This design was run with a modified .lib file in place of the original IHP SG13G2 PDK's. Gate delays, capacitances and power were changed (see the excerpt below), so these are not the results of the original IHP SG13G2. The PDK's .lef, .gds and wire RC files are unchanged.

--- src/rtl/branch_history_predictor.sv ---
// Direct-mapped BHT+BTB branch predictor: 2-bit saturating counters with tag and target,
// combinational fetch lookup, execute-stage update, init sweep FSM and saturating statistics.
module branch_history_predictor #(
   parameter int unsigned IDX_W    = 6,
   parameter int unsigned TAG_W    = 8,
   parameter logic [1:0]  CNT_INIT = 2'b01
) (
   input  logic        clk,
   input  logic        rst_n,
   input  logic [31:0] f_pc,
   input  logic        f_is_branch,
   output logic        f_pred_taken,
   output logic        f_btb_hit,
   output logic [31:0] f_pred_target,
   input  logic        e_valid,
   input  logic [31:0] e_pc,
   input  logic        e_taken,
   input  logic [31:0] e_target,
   input  logic        e_mispredict,
   input  logic        tbl_flush,
   input  logic        stat_clr,
   output logic        init_busy,
   output logic [31:0] stat_branches,
   output logic [31:0] stat_mispred
);

   localparam int unsigned N = 2 ** IDX_W;

   typedef enum logic {ST_INIT, ST_RUN} state_t;

   state_t             r_state, w_state_nxt;
   logic [IDX_W-1:0]   r_idx, w_idx_nxt;

   logic               r_valid  [N];
   logic [TAG_W-1:0]   r_tag    [N];
   logic [1:0]         r_cnt    [N];
   logic [31:0]        r_target [N];

   logic [31:0]        r_branches, r_mispred;

   logic [IDX_W-1:0]   w_f_idx, w_e_idx;
   logic [TAG_W-1:0]   w_f_tag, w_e_tag;
   logic               w_e_hit, w_upd;
   logic [1:0]         w_cnt_old, w_cnt_new;
   logic               w_unused;

   assign w_f_idx  = f_pc[IDX_W-1:0];
   assign w_f_tag  = f_pc[IDX_W+TAG_W-1:IDX_W];
   assign w_e_idx  = e_pc[IDX_W-1:0];
   assign w_e_tag  = e_pc[IDX_W+TAG_W-1:IDX_W];
   assign w_unused = ^{f_pc[31:IDX_W+TAG_W], e_pc[31:IDX_W+TAG_W]};

   assign init_busy = (r_state == ST_INIT);

   // Fetch lookup sees pre-update contents; no bypass from a same-cycle update.
   assign f_btb_hit     = r_valid[w_f_idx] && (r_tag[w_f_idx] == w_f_tag) && !init_busy;
   assign f_pred_taken  = f_btb_hit && f_is_branch && r_cnt[w_f_idx][1];
   assign f_pred_target = f_btb_hit ? r_target[w_f_idx] : (f_pc + 32'd1);

   // State register
   always_ff @(posedge clk or negedge rst_n) begin
      if (!rst_n) begin
         r_state <= ST_INIT;
         r_idx   <= '0;
      end else begin
         r_state <= w_state_nxt;
         r_idx   <= w_idx_nxt;
      end
   end

   // Next state: sweep one entry per cycle, flush restarts the sweep from index 0
   always_comb begin
      w_state_nxt = r_state;
      w_idx_nxt   = r_idx;
      case (r_state)
         ST_INIT: begin
            if (tbl_flush) begin
               w_idx_nxt = '0;
            end else if (r_idx == IDX_W'(N - 1)) begin
               w_state_nxt = ST_RUN;
               w_idx_nxt   = '0;
            end else begin
               w_idx_nxt = r_idx + IDX_W'(1);
            end
         end
         ST_RUN: begin
            if (tbl_flush) begin
               w_state_nxt = ST_INIT;
               w_idx_nxt   = '0;
            end
         end
         default: begin
            w_state_nxt = ST_INIT;
            w_idx_nxt   = '0;
         end
      endcase
   end

   assign w_upd     = (r_state == ST_RUN) && e_valid;
   assign w_e_hit   = r_valid[w_e_idx] && (r_tag[w_e_idx] == w_e_tag);
   assign w_cnt_old = r_cnt[w_e_idx];

   // Counter update: saturate on hit, fresh weak state on allocation
   always_comb begin
      w_cnt_new = w_cnt_old;
      if (w_e_hit) begin
         if (e_taken) w_cnt_new = (w_cnt_old == 2'b11) ? 2'b11 : w_cnt_old + 2'b01;
         else         w_cnt_new = (w_cnt_old == 2'b00) ? 2'b00 : w_cnt_old - 2'b01;
      end else begin
         w_cnt_new = e_taken ? 2'b10 : 2'b01;
      end
   end

   // Table storage has no reset; its contents are masked by init_busy until the sweep ends
   always_ff @(posedge clk) begin
      if (r_state == ST_INIT) begin
         r_valid[r_idx] <= 1'b0;
         r_cnt[r_idx]   <= CNT_INIT;
      end else if (w_upd) begin
         r_valid[w_e_idx] <= 1'b1;
         r_tag[w_e_idx]   <= w_e_tag;
         r_cnt[w_e_idx]   <= w_cnt_new;
         if (!w_e_hit || e_taken) r_target[w_e_idx] <= e_target;
      end
   end

   // Saturating statistics; clear wins over increment, flush leaves them alone
   always_ff @(posedge clk or negedge rst_n) begin
      if (!rst_n) begin
         r_branches <= '0;
         r_mispred  <= '0;
      end else if (stat_clr) begin
         r_branches <= '0;
         r_mispred  <= '0;
      end else if (w_upd) begin
         if (r_branches != 32'hFFFF_FFFF) r_branches <= r_branches + 32'd1;
         if (e_mispredict && (r_mispred != 32'hFFFF_FFFF)) r_mispred <= r_mispred + 32'd1;
      end
   end

   assign stat_branches = r_branches;
   assign stat_mispred  = r_mispred;

endmodule

--- config.mk ---
export PLATFORM = ihp-sg13g2
export DESIGN_NAME = branch_history_predictor
export DESIGN_NICKNAME = d
export VERILOG_FILES = /design/src/rtl/branch_history_predictor.sv
export SDC_FILE = /design/constraint.sdc
export NUM_CORES = 2
export LEC_CHECK = 0
export BUFFER_PORTS_ARGS = -buffer_cell sg13g2_buf_1
export CAP_MARGIN = 25
export CORE_MARGIN = 20
export CORE_UTILIZATION = 45
export CTS_CLUSTER_DIAMETER = 60
export CTS_CLUSTER_SIZE = 5
export DETAILED_ROUTE_END_ITERATION = 7
export LIB_FILES = /design/modified/sg13g2_stdcell_typ_1p20V_25C.lib
export MAX_ROUTING_LAYER = Metal4
export PLACE_DENSITY = 0.6
export SYNTH_ARGS = -nofsm -noshare
export SYNTH_HDL_FRONTEND = slang
export SYNTH_SLANG_ARGS = --single-unit
--- constraint.sdc ---
create_clock -name clk -period 2.5 [get_ports clk]
set_input_delay 0.25 -clock clk [delete_from_list [all_inputs] [get_ports clk]]
set_output_delay 0.25 -clock clk [all_outputs]
set_load 0.1 [all_outputs]
--- ihp-sg13g2_excerpts/config.mk ---
# Excerpt of ihp-sg13g2/config.mk
# The design's config.mk overrides what is set with ?=.
export DONT_USE_CELLS += \
sg13g2_lgcp_1 \
sg13g2_sighold \
sg13g2_slgcp_1 \
sg13g2_dfrbp_2
export MIN_ROUTING_LAYER    ?= Metal2
export MAX_ROUTING_LAYER    ?= Metal5
--- ihp-sg13g2_excerpts/tech.lef ---
# Excerpt of ihp-sg13g2/lef/sg13g2_tech.lef
LAYER Metal1
  TYPE ROUTING ;
  DIRECTION HORIZONTAL ;
  PITCH 0.42 ;
  WIDTH 0.16 ;
END Metal1
LAYER Metal2
  TYPE ROUTING ;
  DIRECTION VERTICAL ;
  PITCH 0.48 ;
  WIDTH 0.20 ;
END Metal2
LAYER Metal3
  TYPE ROUTING ;
  DIRECTION HORIZONTAL ;
  PITCH 0.42 ;
  WIDTH 0.20 ;
END Metal3
LAYER Metal4
  TYPE ROUTING ;
  DIRECTION VERTICAL ;
  PITCH 0.48 ;
  WIDTH 0.20 ;
END Metal4
LAYER Metal5
  TYPE ROUTING ;
  DIRECTION HORIZONTAL ;
  PITCH 0.42 ;
  WIDTH 0.20 ;
END Metal5
# Excerpt of ihp-sg13g2/lef/sg13g2_stdcell.lef
SITE CoreSite
  CLASS CORE ;
  SIZE 0.48 BY 3.78 ;
END CoreSite
--- ihp-sg13g2_excerpts/setRC.tcl ---
# Excerpt of ihp-sg13g2/setRC.tcl
# Resistance in kohm and capacitance in pF, per um of wire. Final timing uses extracted values instead.
set_layer_rc -layer Metal2 -resistance 2.53519E-03 -capacitance 1.69121E-04
set_layer_rc -layer Metal3 -resistance 1.54329E-03 -capacitance 1.82832E-04
set_layer_rc -layer Metal4 -resistance 6.31424E-04 -capacitance 1.66454E-04
set_layer_rc -layer Metal5 -resistance 6.84051E-04 -capacitance 8.57431E-05
set_wire_rc -signal -resistance 2.07259E-03 -capacitance 1.73072E-04
set_wire_rc -clock -resistance 2.48603E-03 -capacitance 1.44812E-04
--- ihp-sg13g2_excerpts/modified/cells.lib ---
/* modified .lib: these are not the original PDK's values */
/* An excerpt, not the whole library; the values are the modified ones that the flow read. It holds,
   for a selection of cell families, the type with the most total area after synthesis. Some cells
   of the worst setup path after synthesis are included. Some of that path's arcs have their delay
   table, with only the index points near the path's slews and loads. Further tables are examples,
   with their first few index points only. Other cells, attributes and tables are omitted. */
/* /design/modified/sg13g2_stdcell_typ_1p20V_25C.lib (modified) */
library (sg13g2_stdcell_typ_1p20V_25C) {
  delay_model : table_lookup;
  capacitive_load_unit (1,pf);
  leakage_power_unit : "1pW";
  time_unit : "1ns";
  voltage_unit : "1V";
  input_threshold_pct_fall : 50;
  input_threshold_pct_rise : 50;
  nom_voltage : 1.2;
  output_threshold_pct_fall : 50;
  output_threshold_pct_rise : 50;
  slew_lower_threshold_pct_fall : 20;
  slew_lower_threshold_pct_rise : 20;
  slew_upper_threshold_pct_fall : 80;
  slew_upper_threshold_pct_rise : 80;
  power_lut_template (POWER_7x7ds1) {
    variable_1 : input_transition_time;
    variable_2 : total_output_net_capacitance;
  }
  lu_table_template (TIMING_DELAY_7x7ds1) {
    variable_1 : input_net_transition;
    variable_2 : total_output_net_capacitance;
  }
  power_lut_template (passive_POWER_7x1ds1) {
    variable_1 : input_transition_time;
  }
  cell (sg13g2_a221oi_1) {
    area : 14.5152;
    cell_leakage_power : 123.128;
    pin (Y) {
      direction : "output";
      function : "!((A1*A2)+(B1*B2)+C1)";
      timing () {
        related_pin : "A1";
        timing_sense : negative_unate;
        timing_type : combinational;
        cell_rise (TIMING_DELAY_7x7ds1) {
          index_1 ("0.0186, 0.0966");
          index_2 ("0.001, 0.0234, 0.039");
          values ( \
            "0.0736851, 0.212071, 0.306995", \
            "0.0932445, 0.233082, 0.328242" \
          );
        }
      }
    }
    pin (A1) {
      direction : "input";
      capacitance : 0.00240291;
    }
    pin (A2) {
      direction : "input";
      capacitance : 0.002432;
    }
    pin (B1) {
      direction : "input";
      capacitance : 0.00236887;
    }
    pin (B2) {
      direction : "input";
      capacitance : 0.00244668;
    }
    pin (C1) {
      direction : "input";
      capacitance : 0.00231328;
    }
  }
  cell (sg13g2_and2_1) {
    area : 9.072;
    cell_leakage_power : 111.464;
    pin (X) {
      direction : "output";
      function : "(A*B)";
    }
    pin (A) {
      direction : "input";
      capacitance : 0.0022883;
    }
    pin (B) {
      direction : "input";
      capacitance : 0.00228251;
    }
  }
  cell (sg13g2_and4_1) {
    area : 14.5152;
    pin (X) {
      direction : "output";
      function : "(A*B*C*D)";
      timing () {
        related_pin : "D";
        timing_sense : positive_unate;
        timing_type : combinational;
        cell_rise (TIMING_DELAY_7x7ds1) {
          index_1 ("0.0186, 0.0966, 0.174, 0.3294");
          index_2 ("0.001, 0.0234, 0.039");
          values ( \
            "0.118719, 0.189138, 0.227836", \
            "0.142476, 0.213221, 0.251811", \
            "0.159925, 0.231559, 0.270139", \
            "0.186751, 0.260689, 0.299947" \
          );
        }
      }
    }
    pin (A) {
      direction : "input";
      capacitance : 0.00213279;
    }
    pin (B) {
      direction : "input";
      capacitance : 0.00224621;
    }
    pin (C) {
      direction : "input";
      capacitance : 0.00224207;
    }
    pin (D) {
      direction : "input";
      capacitance : 0.00224924;
    }
  }
  cell (sg13g2_buf_16) {
    area : 45.36;
    cell_leakage_power : 706.549;
    pin (X) {
      direction : "output";
      function : "A";
      internal_power () {
        related_pin : "A";
        rise_power (POWER_7x7ds1) {
          index_1 ("0.0186, 0.0966");
          index_2 ("0.001, 0.3744");
          values ( \
            "0.0549356, 0.0611342", \
            "0.0540718, 0.0583741" \
          );
        }
      }
    }
    pin (A) {
      direction : "input";
      capacitance : 0.0206304;
    }
  }
  cell (sg13g2_buf_4) {
    area : 14.5152;
    pin (X) {
      direction : "output";
      function : "A";
      timing () {
        related_pin : "A";
        timing_sense : positive_unate;
        timing_type : combinational;
        cell_rise (TIMING_DELAY_7x7ds1) {
          index_1 ("0.0186, 0.0966");
          index_2 ("0.001, 0.0936");
          values ( \
            "0.047478, 0.0981362", \
            "0.0754165, 0.126867" \
          );
        }
      }
    }
    pin (A) {
      direction : "input";
      capacitance : 0.0044796;
    }
  }
  cell (sg13g2_dfrbpq_1) {
    area : 48.9888;
    cell_leakage_power : 439.044;
    pin (Q) {
      direction : "output";
      function : "IQ";
      timing () {
        related_pin : "CLK";
        timing_sense : non_unate;
        timing_type : rising_edge;
        cell_rise (TIMING_DELAY_7x7ds1) {
          index_1 ("0.0186, 0.0966");
          index_2 ("0.001, 0.0234, 0.039");
          values ( \
            "0.179759, 0.254789, 0.304603", \
            "0.222965, 0.298657, 0.348604" \
          );
        }
      }
    }
    pin (CLK) {
      direction : "input";
      capacitance : 0.00288047;
      internal_power () {
        rise_power (passive_POWER_7x1ds1) {
          index_1 ("0.0186, 0.0966, 0.174");
          values ( \
            "0.00751182, 0.00724914, 0.00726709" \
          );
        }
      }
    }
    pin (D) {
      direction : "input";
      capacitance : 0.0014764;
    }
    pin (RESET_B) {
      direction : "input";
      capacitance : 0.00529013;
    }
    ff (IQ,IQN) {
      clear : "RESET_B'";
      clocked_on : "CLK";
      next_state : "D";
    }
  }
  cell (sg13g2_inv_1) {
    area : 5.4432;
    cell_leakage_power : 44.1022;
    pin (Y) {
      direction : "output";
      function : "!(A)";
    }
    pin (A) {
      direction : "input";
      capacitance : 0.00344094;
    }
  }
  cell (sg13g2_inv_2) {
    area : 7.2576;
    pin (Y) {
      direction : "output";
      function : "!(A)";
      timing () {
        related_pin : "A";
        timing_sense : negative_unate;
        timing_type : combinational;
        cell_rise (TIMING_DELAY_7x7ds1) {
          index_1 ("0.0186, 0.0966, 0.174");
          index_2 ("0.001, 0.0468, 0.078");
          values ( \
            "0.0212793, 0.100319, 0.151783", \
            "0.0400596, 0.150792, 0.204319", \
            "0.0491785, 0.190525, 0.250476" \
          );
        }
      }
    }
    pin (A) {
      direction : "input";
      capacitance : 0.00680986;
    }
  }
  cell (sg13g2_mux2_1) {
    area : 18.144;
    cell_leakage_power : 100.999;
    pin (X) {
      direction : "output";
      function : "(!S*A0)+(S*A1)";
      timing () {
        related_pin : "A0";
        timing_sense : positive_unate;
        timing_type : combinational;
        cell_rise (TIMING_DELAY_7x7ds1) {
          index_1 ("0.0186, 0.0966, 0.174");
          index_2 ("0.001, 0.0234, 0.039");
          values ( \
            "0.0699862, 0.132546, 0.171869", \
            "0.101446, 0.1643, 0.203709", \
            "0.122854, 0.1865, 0.226035" \
          );
        }
      }
      internal_power () {
        related_pin : "S";
        rise_power (POWER_7x7ds1) {
          index_1 ("0.0186, 0.0966, 0.174");
          index_2 ("0.001, 0.0234, 0.039");
          values ( \
            "0.00789679, 0.00822791, 0.00825184", \
            "0.00781732, 0.00813166, 0.00818246", \
            "0.00779018, 0.00804292, 0.00809651" \
          );
        }
      }
    }
    pin (A0) {
      direction : "input";
      capacitance : 0.00222444;
    }
    pin (A1) {
      direction : "input";
      capacitance : 0.00230769;
    }
    pin (S) {
      direction : "input";
      capacitance : 0.00404025;
    }
  }
  cell (sg13g2_nand2_1) {
    area : 7.2576;
    cell_leakage_power : 60.1217;
    pin (Y) {
      direction : "output";
      function : "!(A*B)";
    }
    pin (A) {
      direction : "input";
      capacitance : 0.00227988;
    }
    pin (B) {
      direction : "input";
      capacitance : 0.00235271;
    }
  }
  cell (sg13g2_nand4_1) {
    area : 10.8864;
    pin (Y) {
      direction : "output";
      function : "!(A*B*C*D)";
      timing () {
        related_pin : "D";
        timing_sense : negative_unate;
        timing_type : combinational;
        cell_fall (TIMING_DELAY_7x7ds1) {
          index_1 ("0.0186, 0.0966");
          index_2 ("0.001, 0.0234");
          values ( \
            "0.0638764, 0.200885", \
            "0.0837714, 0.223288" \
          );
        }
      }
    }
    pin (A) {
      direction : "input";
      capacitance : 0.00226811;
    }
    pin (B) {
      direction : "input";
      capacitance : 0.00237817;
    }
    pin (C) {
      direction : "input";
      capacitance : 0.00239297;
    }
    pin (D) {
      direction : "input";
      capacitance : 0.00236948;
    }
  }
  cell (sg13g2_nor2_1) {
    area : 7.2576;
    cell_leakage_power : 38.974;
    pin (Y) {
      direction : "output";
      function : "!(A+B)";
    }
    pin (A) {
      direction : "input";
      capacitance : 0.00288865;
    }
    pin (B) {
      direction : "input";
      capacitance : 0.00277311;
    }
  }
  cell (sg13g2_nor4_2) {
    area : 21.7728;
    pin (Y) {
      direction : "output";
      function : "!(A+B+C+D)";
      timing () {
        related_pin : "C";
        timing_sense : negative_unate;
        timing_type : combinational;
        cell_rise (TIMING_DELAY_7x7ds1) {
          index_1 ("0.0186, 0.0966");
          index_2 ("0.001, 0.0468");
          values ( \
            "0.0860002, 0.344516", \
            "0.108255, 0.369071" \
          );
        }
      }
    }
    pin (A) {
      direction : "input";
      capacitance : 0.00547094;
    }
    pin (B) {
      direction : "input";
      capacitance : 0.0054313;
    }
    pin (C) {
      direction : "input";
      capacitance : 0.00538846;
    }
    pin (D) {
      direction : "input";
      capacitance : 0.00525727;
    }
  }
  cell (sg13g2_o21ai_1) {
    area : 9.072;
    cell_leakage_power : 62.0536;
    pin (Y) {
      direction : "output";
      function : "!((A1+A2)*B1)";
      timing () {
        related_pin : "A2";
        timing_sense : negative_unate;
        timing_type : combinational;
        cell_rise (TIMING_DELAY_7x7ds1) {
          index_1 ("0.0186, 0.0966");
          index_2 ("0.039, 0.0648, 0.108");
          values ( \
            "0.391721, 0.606341, 0.964677", \
            "0.435256, 0.650019, 1.00918" \
          );
        }
      }
    }
    pin (A1) {
      direction : "input";
      capacitance : 0.00273096;
    }
    pin (A2) {
      direction : "input";
      capacitance : 0.00270589;
    }
    pin (B1) {
      direction : "input";
      capacitance : 0.0025998;
    }
  }
  cell (sg13g2_or2_1) {
    area : 9.072;
    cell_leakage_power : 70.0859;
    pin (X) {
      direction : "output";
      function : "(A+B)";
      timing () {
        related_pin : "A";
        timing_sense : positive_unate;
        timing_type : combinational;
        cell_rise (TIMING_DELAY_7x7ds1) {
          index_1 ("0.0186, 0.0966, 0.174");
          index_2 ("0.001, 0.0234");
          values ( \
            "0.069331, 0.150479", \
            "0.115042, 0.196834", \
            "0.144521, 0.227383" \
          );
        }
      }
    }
    pin (A) {
      direction : "input";
      capacitance : 0.00271563;
    }
    pin (B) {
      direction : "input";
      capacitance : 0.00252683;
    }
  }
  cell (sg13g2_tiehi) {
    area : 7.2576;
    cell_leakage_power : 52.2595;
    pin (L_HI) {
      direction : "output";
      function : "1";
    }
  }
  cell (sg13g2_xnor2_1) {
    area : 14.5152;
    pin (Y) {
      direction : "output";
      function : "!(A^B)";
      timing () {
        related_pin : "B";
        timing_sense : non_unate;
        timing_type : combinational;
        cell_fall (TIMING_DELAY_7x7ds1) {
          index_1 ("0.0186, 0.0966, 0.174");
          index_2 ("0.001, 0.0234, 0.039");
          values ( \
            "0.0463084, 0.152122, 0.223198", \
            "0.074959, 0.192659, 0.264682", \
            "0.0924884, 0.227197, 0.302563" \
          );
        }
      }
    }
    pin (A) {
      direction : "input";
      capacitance : 0.00680237;
    }
    pin (B) {
      direction : "input";
      capacitance : 0.00615686;
    }
  }
  cell (sg13g2_xor2_1) {
    area : 14.5152;
    cell_leakage_power : 140.461;
    pin (X) {
      direction : "output";
      function : "(A^B)";
    }
    pin (A) {
      direction : "input";
      capacitance : 0.00695178;
    }
    pin (B) {
      direction : "input";
      capacitance : 0.00621409;
    }
  }
}
(results with the modified .lib)
Word level (Yosys, flattened, before mapping)
Memories as Yosys holds them, arrays and structs flattened. Index checks and enable logic that the tools add are counted.

Add/subtract/negate cells: 6. Reductions and logical operators: 17. Equality and inequality tests: 7. Muxes and demuxes: 34. Bitwise gates (word level): 1.

Operators by type and width (number): 2-to-1 mux 32 bit (7); adder 32 x 1 -> 32 bit, second input constant (3); != test 32 bit, second input constant (2); 2-to-1 mux 6 bit (5); equality test 8 bit (2); 2-to-1 mux 1 bit (14); 2-to-1 mux 2 bit (6); one-hot mux 6 bit (2 select lines) (1); logical AND 1 bit (7); adder 6 x 1 -> 6 bit, second input constant (1); equality test 6 bit, second input constant (1); nonzero test 2 bit (3); AND reduction 2 bit (2); adder 2 x 1 -> 2 bit, second input constant (1); equality test 2 bit, second input constant (1); zero test 2 bit (1); != test 2 bit, second input constant (1); one-hot mux 1 bit (2 select lines) (1); OR reduction 2 bit (1); subtractor 2 x 1 -> 2 bit, second input constant (1); zero test 1 bit (1); logical OR 1 bit (1); NOT 1 bit (1); OR reduction 1 bit (1).

Register bits after elaboration: 71. Output and inout port bits: 99. Bits in writable memories: 2752. Input port bits: 104. Logic and storage cells: 73. Memories kept: 4.

Memory list: r_target (depth 64, bits a word 32, read ports 1, clocked after memory_dff 0, write ports 1, line 37) `logic [31:0] r_target [N];`; r_tag (depth 64, bits a word 8, read ports 2, clocked after memory_dff 0, write ports 1, line 35) `logic [TAG_W-1:0] r_tag [N];`; r_cnt (depth 64, bits a word 2, read ports 2, clocked after memory_dff 0, write ports 1, line 36) `logic [1:0] r_cnt [N];`; r_valid (depth 64, bits a word 1, read ports 2, clocked after memory_dff 0, write ports 1, line 34) `logic r_valid [N];`.

Logic depth before layout (Yosys ltp)
An unclocked memory read counts as a cell.

Depth in word-level cells: 9. Mapped depth: 21. Depth with buffers taken out: 10.

Worst setup path before layout
No wires, ideal clock.

Path type: in2out. From: input port f_pc[2]. To: output port f_pred_target[29]. Data arrival time: 2466 ps. Path buffers: 6. Stages on the path: 16. Path slack: -216 ps. Required time: 2250 ps. Cell sequence: buf_4 and4_1 buf_2 nand4_1 buf_2 nor4_2 and4_1 buf_2 and4_1 buf_2 nand4_1 buf_2 inv_2 and4_1 xnor2_1 o21ai_1.

Cells in the longest elaborated chain, start to end: 5. Elaborated cells on any way between the ends: 8. Those cells by class: add/sub (1); eq/ne (1); mux (1); reduce/logical (2); memory (3).

Ends and longest elaborated chain: from (decl) (line 10) `input logic [31:0] f_pc,`; memory read (64 x 8 bit); equality test 8 bit (line 56) `assign f_btb_hit = r_valid[w_f_idx] && (r_tag[w_f_idx] == w_f_tag) && !init_busy;`; logical AND 1 bit (2 in series) (line 56); 2-to-1 mux 32 bit * (line 58) `assign f_pred_target = f_btb_hit ? r_target[w_f_idx] : (f_pc + 32'd1);`; to (decl) (line 14) `output logic [31:0] f_pred_target,`.

Every way passes the cells marked *; elsewhere a longest branch is shown, timed or not.

Final worst setup path
From: input port f_pc[4]. To: output port f_pred_target[31].

The elaborated chain is that of the path after synthesis.

Use of the excerpt's cells after synthesis
Instances and area: dfrbpq_1 (number 2823, area of all instances 138295.4 um2); mux2_1 (number 2677, area of all instances 48571.5 um2); buf_16 (number 200, area of all instances 9072.0 um2); a221oi_1 (number 168, area of all instances 2438.6 um2); o21ai_1 (number 236, area of all instances 2141.0 um2); buf_4 (number 137, area of all instances 1988.6 um2); nand2_1 (number 245, area of all instances 1778.1 um2); nor2_1 (number 219, area of all instances 1589.4 um2); nand4_1 (number 81, area of all instances 881.8 um2); xor2_1 (number 54, area of all instances 783.8 um2); xnor2_1 (number 51, area of all instances 740.3 um2); and2_1 (number 81, area of all instances 734.8 um2); and4_1 (number 18, area of all instances 261.3 um2); inv_1 (number 48, area of all instances 261.3 um2); or2_1 (number 25, area of all instances 226.8 um2); nor4_2 (number 2, area of all instances 43.5 um2); inv_2 (number 2, area of all instances 14.5 um2); tiehi (number 1, area of all instances 7.3 um2); other types (19) (number 2440, area of all instances 49006.0 um2); all cells (number 9508, area of all instances 258835.9 um2).

Slew, load and delay along the worst setup path after synthesis
No wires, ideal clock.

Path type: in2out. Arrival at the input port: 0.2500 ns.

Arc by arc: buf_4 (pins A -> X, edge in and out rise -> rise, input transition 0.0000 ns, fanout 8, load 0.0295 pF, arc delay 0.0563 ns); and4_1 (pins D -> X, edge in and out rise -> rise, input transition 0.0305 ns, fanout 1, load 0.0032 pF, arc delay 0.1293 ns); buf_2 (pins A -> X, edge in and out rise -> rise, input transition 0.0339 ns, fanout 4, load 0.0135 pF, arc delay 0.0554 ns); nand4_1 (pins D -> Y, edge in and out rise -> fall, input transition 0.0267 ns, fanout 1, load 0.0031 pF, arc delay 0.0789 ns); buf_2 (pins A -> X, edge in and out fall -> fall, input transition 0.0636 ns, fanout 4, load 0.0169 pF, arc delay 0.0694 ns); nor4_2 (pins C -> Y, edge in and out fall -> rise, input transition 0.0267 ns, fanout 2, load 0.0085 pF, arc delay 0.1306 ns); and4_1 (pins D -> X, edge in and out rise -> rise, input transition 0.1262 ns, fanout 1, load 0.0032 pF, arc delay 0.1562 ns); buf_2 (pins A -> X, edge in and out rise -> rise, input transition 0.0342 ns, fanout 4, load 0.0134 pF, arc delay 0.0553 ns); and4_1 (pins C -> X, edge in and out rise -> rise, input transition 0.0265 ns, fanout 1, load 0.0032 pF, arc delay 0.1248 ns); buf_2 (pins A -> X, edge in and out rise -> rise, input transition 0.0339 ns, fanout 7, load 0.0209 pF, arc delay 0.0630 ns); nand4_1 (pins D -> Y, edge in and out rise -> fall, input transition 0.0363 ns, fanout 1, load 0.0031 pF, arc delay 0.0814 ns); buf_2 (pins A -> X, edge in and out fall -> fall, input transition 0.0568 ns, fanout 3, load 0.0180 pF, arc delay 0.0682 ns); inv_2 (pins A -> Y, edge in and out fall -> rise, input transition 0.0277 ns, fanout 3, load 0.0071 pF, arc delay 0.0344 ns); and4_1 (pins D -> X, edge in and out rise -> rise, input transition 0.0281 ns, fanout 1, load 0.0062 pF, arc delay 0.1379 ns); xnor2_1 (pins B -> Y, edge in and out rise -> fall, input transition 0.0435 ns, fanout 1, load 0.0026 pF, arc delay 0.0631 ns); o21ai_1 (pins A2 -> Y, edge in and out fall -> rise, input transition 0.0417 ns, fanout 1, load 0.1000 pF, arc delay 0.9115 ns).

Data arrival time: 2.4657 ns. Required time: 2.2500 ns. Path slack: -0.2157 ns.

(results with the modified .lib)
==> run summary <==
The element type at the critical path start is an input pin. The count of cells along the worst register-to-register path came out at 21. The worst pin sits at a relative slew slack of 79.9%. The checks that failed: fanout limit, setup timing. In the global route stage, Metal3 resource usage came out at 21.5%. The maximum vdd drop is slightly above 10000 uV. Subtracting the final worst setup slack from the clock period gives roughly 2700 ps. The count of different cell masters after synthesis came out at 37. The first-pass GRT wire length is 905000 um.

The biggest fanout along the worst timing path came out at 5. Dividing the detail-routed via count by the number of cells gives 6.48. The critical path goes through buf_1 > nand4_1 > buf_2 > nor4_2 > buf_2 > and4_1 > buf_8 > and4_2 > buf_8 > nand4_1 > nor2_2 > nand2_2 > buf_8 > xor2_1 > o21ai_1 > buf_2 > buf_8. sg13g2_dfrbpq_1 is the most common cell in the netlist.

The global routing usage on Metal2 came out at 29.9%. The width of the die came out at roughly 800 um. Summing all non-filler instances in the final layout gives an area of approximately 330000 um2. The commonest cells after synthesis are sg13g2_dfrbpq_1 (2823), sg13g2_mux2_1 (2677), sg13g2_mux4_1 (933). The worst register-to-register path begins at r_tag[45][0]$_DFFE_PP_.

The required arrival time at the worst endpoint came out at ~2300 ps. The buffer levels on the longest clock path came out at 5. The area enclosed by the die boundary came out at around 640000 um2. The placer congestion estimate is around 0.63. Dividing the final minimum period by the clock period gives 106%. The most numerous cell type found on the critical path is sg13g2_buf_8. For this block, the initial DRC count from the detailed router was ~5.7k.

Across every metal layer, demand over resource in global routing totals around 18%. The delay contributed by the slowest stage of the critical path came out at 300 ps. The number of placement rows came out at approximately 200.

For this block, the via count after detailed routing is approximately 93k. The actual transition at the worst max-transition pin is 503 ps. Dividing the detail-routed wire length by the instance count gives 45.4 um. Global routing consumed, on the Metal4 layer, less than 1% of the routing resources.

Across all setup checks in the final design, the least slack found is -153 ps. The share of cells above drive strength 1 is 13.8%. The fraction of the yosys area taken by sequential cells came out at around 53%. In this run the static leakage power is about 15000 nW.

The maximum number of pins on one net before global-route repair is 17. The reg-to-reg critical path endpoint is r_target[18][12]$_DFFE_PP_. The clock reaches the later pin of the worst-skew pair after between 300 and 400 ps. Relative to the synthesized area, the layout overhead comes to 28.0%. The summed negative setup slack over all endpoints came out at -1270 ps. Dividing total power by cell area gives a power density of between 300 and 400 nW/um2. The routed wire length came out at 648000 um. The worst slack at placement came out at -533 ps.

The worst clock skew came out at ~28 ps. The flow ran to the end, but the final reports show violations. The number of nets in the finished design is around 14k. The count of input and output buffers came out at 184.

After synthesis, the mean cell area works out to 27.2 um2. The prevailing post-synth register cell is sg13g2_dfrbpq_1. The initial antenna violation count came out at 9. The clock sink count is about 2.8k. Based on the critical path, the design can be clocked at up to 377 MHz.

Setup repair after global routing could not meet its margin everywhere. During I/O placement, the number of pins put on the boundary was between 200 and 250. In this run the most critical hold path is launched from e_target[8]. Yosys attributes the largest share of cell area to sg13g2_dfrbpq_1 (53%), sg13g2_mux2_1 (19%), sg13g2_mux4_1 (14%). The detail route stage leaves a number of antenna-violating nets equal to 0. The number of detailed-route iterations in the first pass is 5.

The critical path in this run is classified as in2out. Clock tree synthesis selected as its root buffer the cell sg13g2_buf_16. The number of cells produced by synthesis came out at roughly 9.5k. The tapcell count came out at 0. The number of buffers added by the clock tree synthesis step is roughly 780. After legalization and detailed placement, the total HPWL measured a little under 500000 um. TritonCTS built the clock tree.

The worst-case hold path end point is r_target[6][8]$_DFFE_PP_. The max-fanout violation count came out at 4. The number of global-route vias before repair came to between 90k and 100k.

The DRC violation count after routing came out at 0. The tightest min-delay check is of the in2reg type. The most utilized layer in the global route result is Metal2. The final cell count without fillers came out at 14.3k. The number of pins exceeding their max-slew limit in the final report is 0.

Data on the critical path arrives at its endpoint at between 2000 and 2500 ps. The instance count after placement with tap cells included came out at between 10k and 15k. After clock tree synthesis, the clock-pin slew on the worst setup and hold paths is around 10 ps. The number of flip-flops and latches in the synthesized netlist came out at around 2.8k. The slowest stage of the critical path belongs to the cell sg13g2_o21ai_1. The cell family contributing the most delay on the critical path is simple AND/OR/NAND/NOR gates. In this run the number of H-tree levels came out at 7. Along the worst hold path, the cell count comes to 3.

The minimum setup slack among reg-to-reg paths is roughly 10 ps. The initial core utilization is about 45%. The final global-route overflow total came out at 0.

The share of the synthesized area in the top cell type came out at about 53%. The total buffers and inverters traversed by the critical path is 8. For this run, the number of Yosys warnings is 1. The placeable core area is ~570000 um2. The total placed instance area came out at 288000 um2. The final setup violation count came out at 25.

Max-cap violations in this run came to 0. The endpoint kind of the worst setup timing path is an output pin. Of all cell types, the one taking the most synthesized area is sg13g2_dfrbpq_1. The cell area after technology mapping is 259000 um2. The height of the chip came out at between 700 and 800 um. The number of hold violations in the final report came out at 0.
-- final cells by class --
cell class	instances	area [um2]
tie	2752	20000
antenna	4	21.8
clock buffer	876	38500
clock inverter	14	102
multi-input combinational	5417	102000
timing repair buffer	2351	32100
fill	26700	239000
sequential	2823	138000
inverter	51	287
-- cells in the final DEF, fill, tap and decap left out, drive strengths merged --
cell type and n:
dfrbpq 2823, nand2 245, mux4 933, a21o 64, or2 25, antennanp 4
and4 18, xnor2 51, and2 81, o21ai 236, or3 5, nor2b 23
nand3 53, buf 3192, mux2 2677, a22oi 121, and3 16, nor4 29
nand4 81, a221oi 168, tiehi 2752, a21oi 217, nand2b 29, nand3b 11
dlygate4sd3 35, inv 65, nor2 221, nor3 59, xor2 54
-- routing by layer --
metal   wire length [um]  vias to the layer above
Metal5                 0                        -
Metal4             18100                        0
Metal3            297000                     2075
Metal2            332000                    45100
Metal1                 -                    45400
-- repair_timing --
item / 4_1_cts / 5_1_grt
hold buffers: 35 / 0
setup endpoints to repair: 80 / 277
setup buffers: 25 / 103
resized for setup: 80 / 229
hold endpoints to repair: 175 / 0
pin swaps: 18 / 28
-- where the power goes --
group / switching, mW / internal (mW) / total [mW]
Clock: 20.7 / 36.9 / 57.6
Combinational: 2.37 / 1.80 / 4.17
Sequential: 0.0149 / 41.7 / 41.8
-- how the worst max path moves through the flow --
stage          cells past startpoint  slack, ps              startpoint                end
2_1_floorplan                     16       -130                 f_pc[0]  f_pred_target[29]
3_3_place_gp                      17       -550                 f_pc[0]  f_pred_target[31]
3_5_place_dp                      17       -530                 f_pc[0]  f_pred_target[31]
4_1_cts                           19       -190                 f_pc[1]  f_pred_target[31]
5_1_grt                           18       -380  r_tag[59][4]$_DFFE_PP_  f_pred_target[29]
6_report                          17       -150                 f_pc[4]  f_pred_target[31]
-- flip-flops by register name (all words and copies together) (netlist names) --
name and count:
stat_branches 32, r_cnt 128, r_idx 6, r_valid 64
r_state 1, stat_mispred 32, r_tag 512, r_target 2048
-- metrics by stage --
step | hold slack [ps] | util [%] | total power, mW
after global placement | 279 | 50.5 | 45.9
after detailed placement | 276 | 50.5 | 45.9
final | 194 | 58.1 | 104
after global routing | 22.0 | 58.1 | 106
after CTS | 9.56 | 57.5 | 103
after floorplan | 262 | - | 44.8
-- worst min-delay path, stage by stage --
cell and delay (ps):
sg13g2_buf_1 70, sg13g2_buf_1 90, sg13g2_mux2_1 110
-- cell families after synthesis --
group,count (synthesis),share of synthesized area [%]
compound gates,806,3.35
xor+xnor,105,0.589
buf+inv,1267,7.14
flops,2823,53.4
mux,3610,32.5
other cells,1,0.00280
simple gates,896,2.99
No activity file was read; power rests on OpenSTA's default activity.
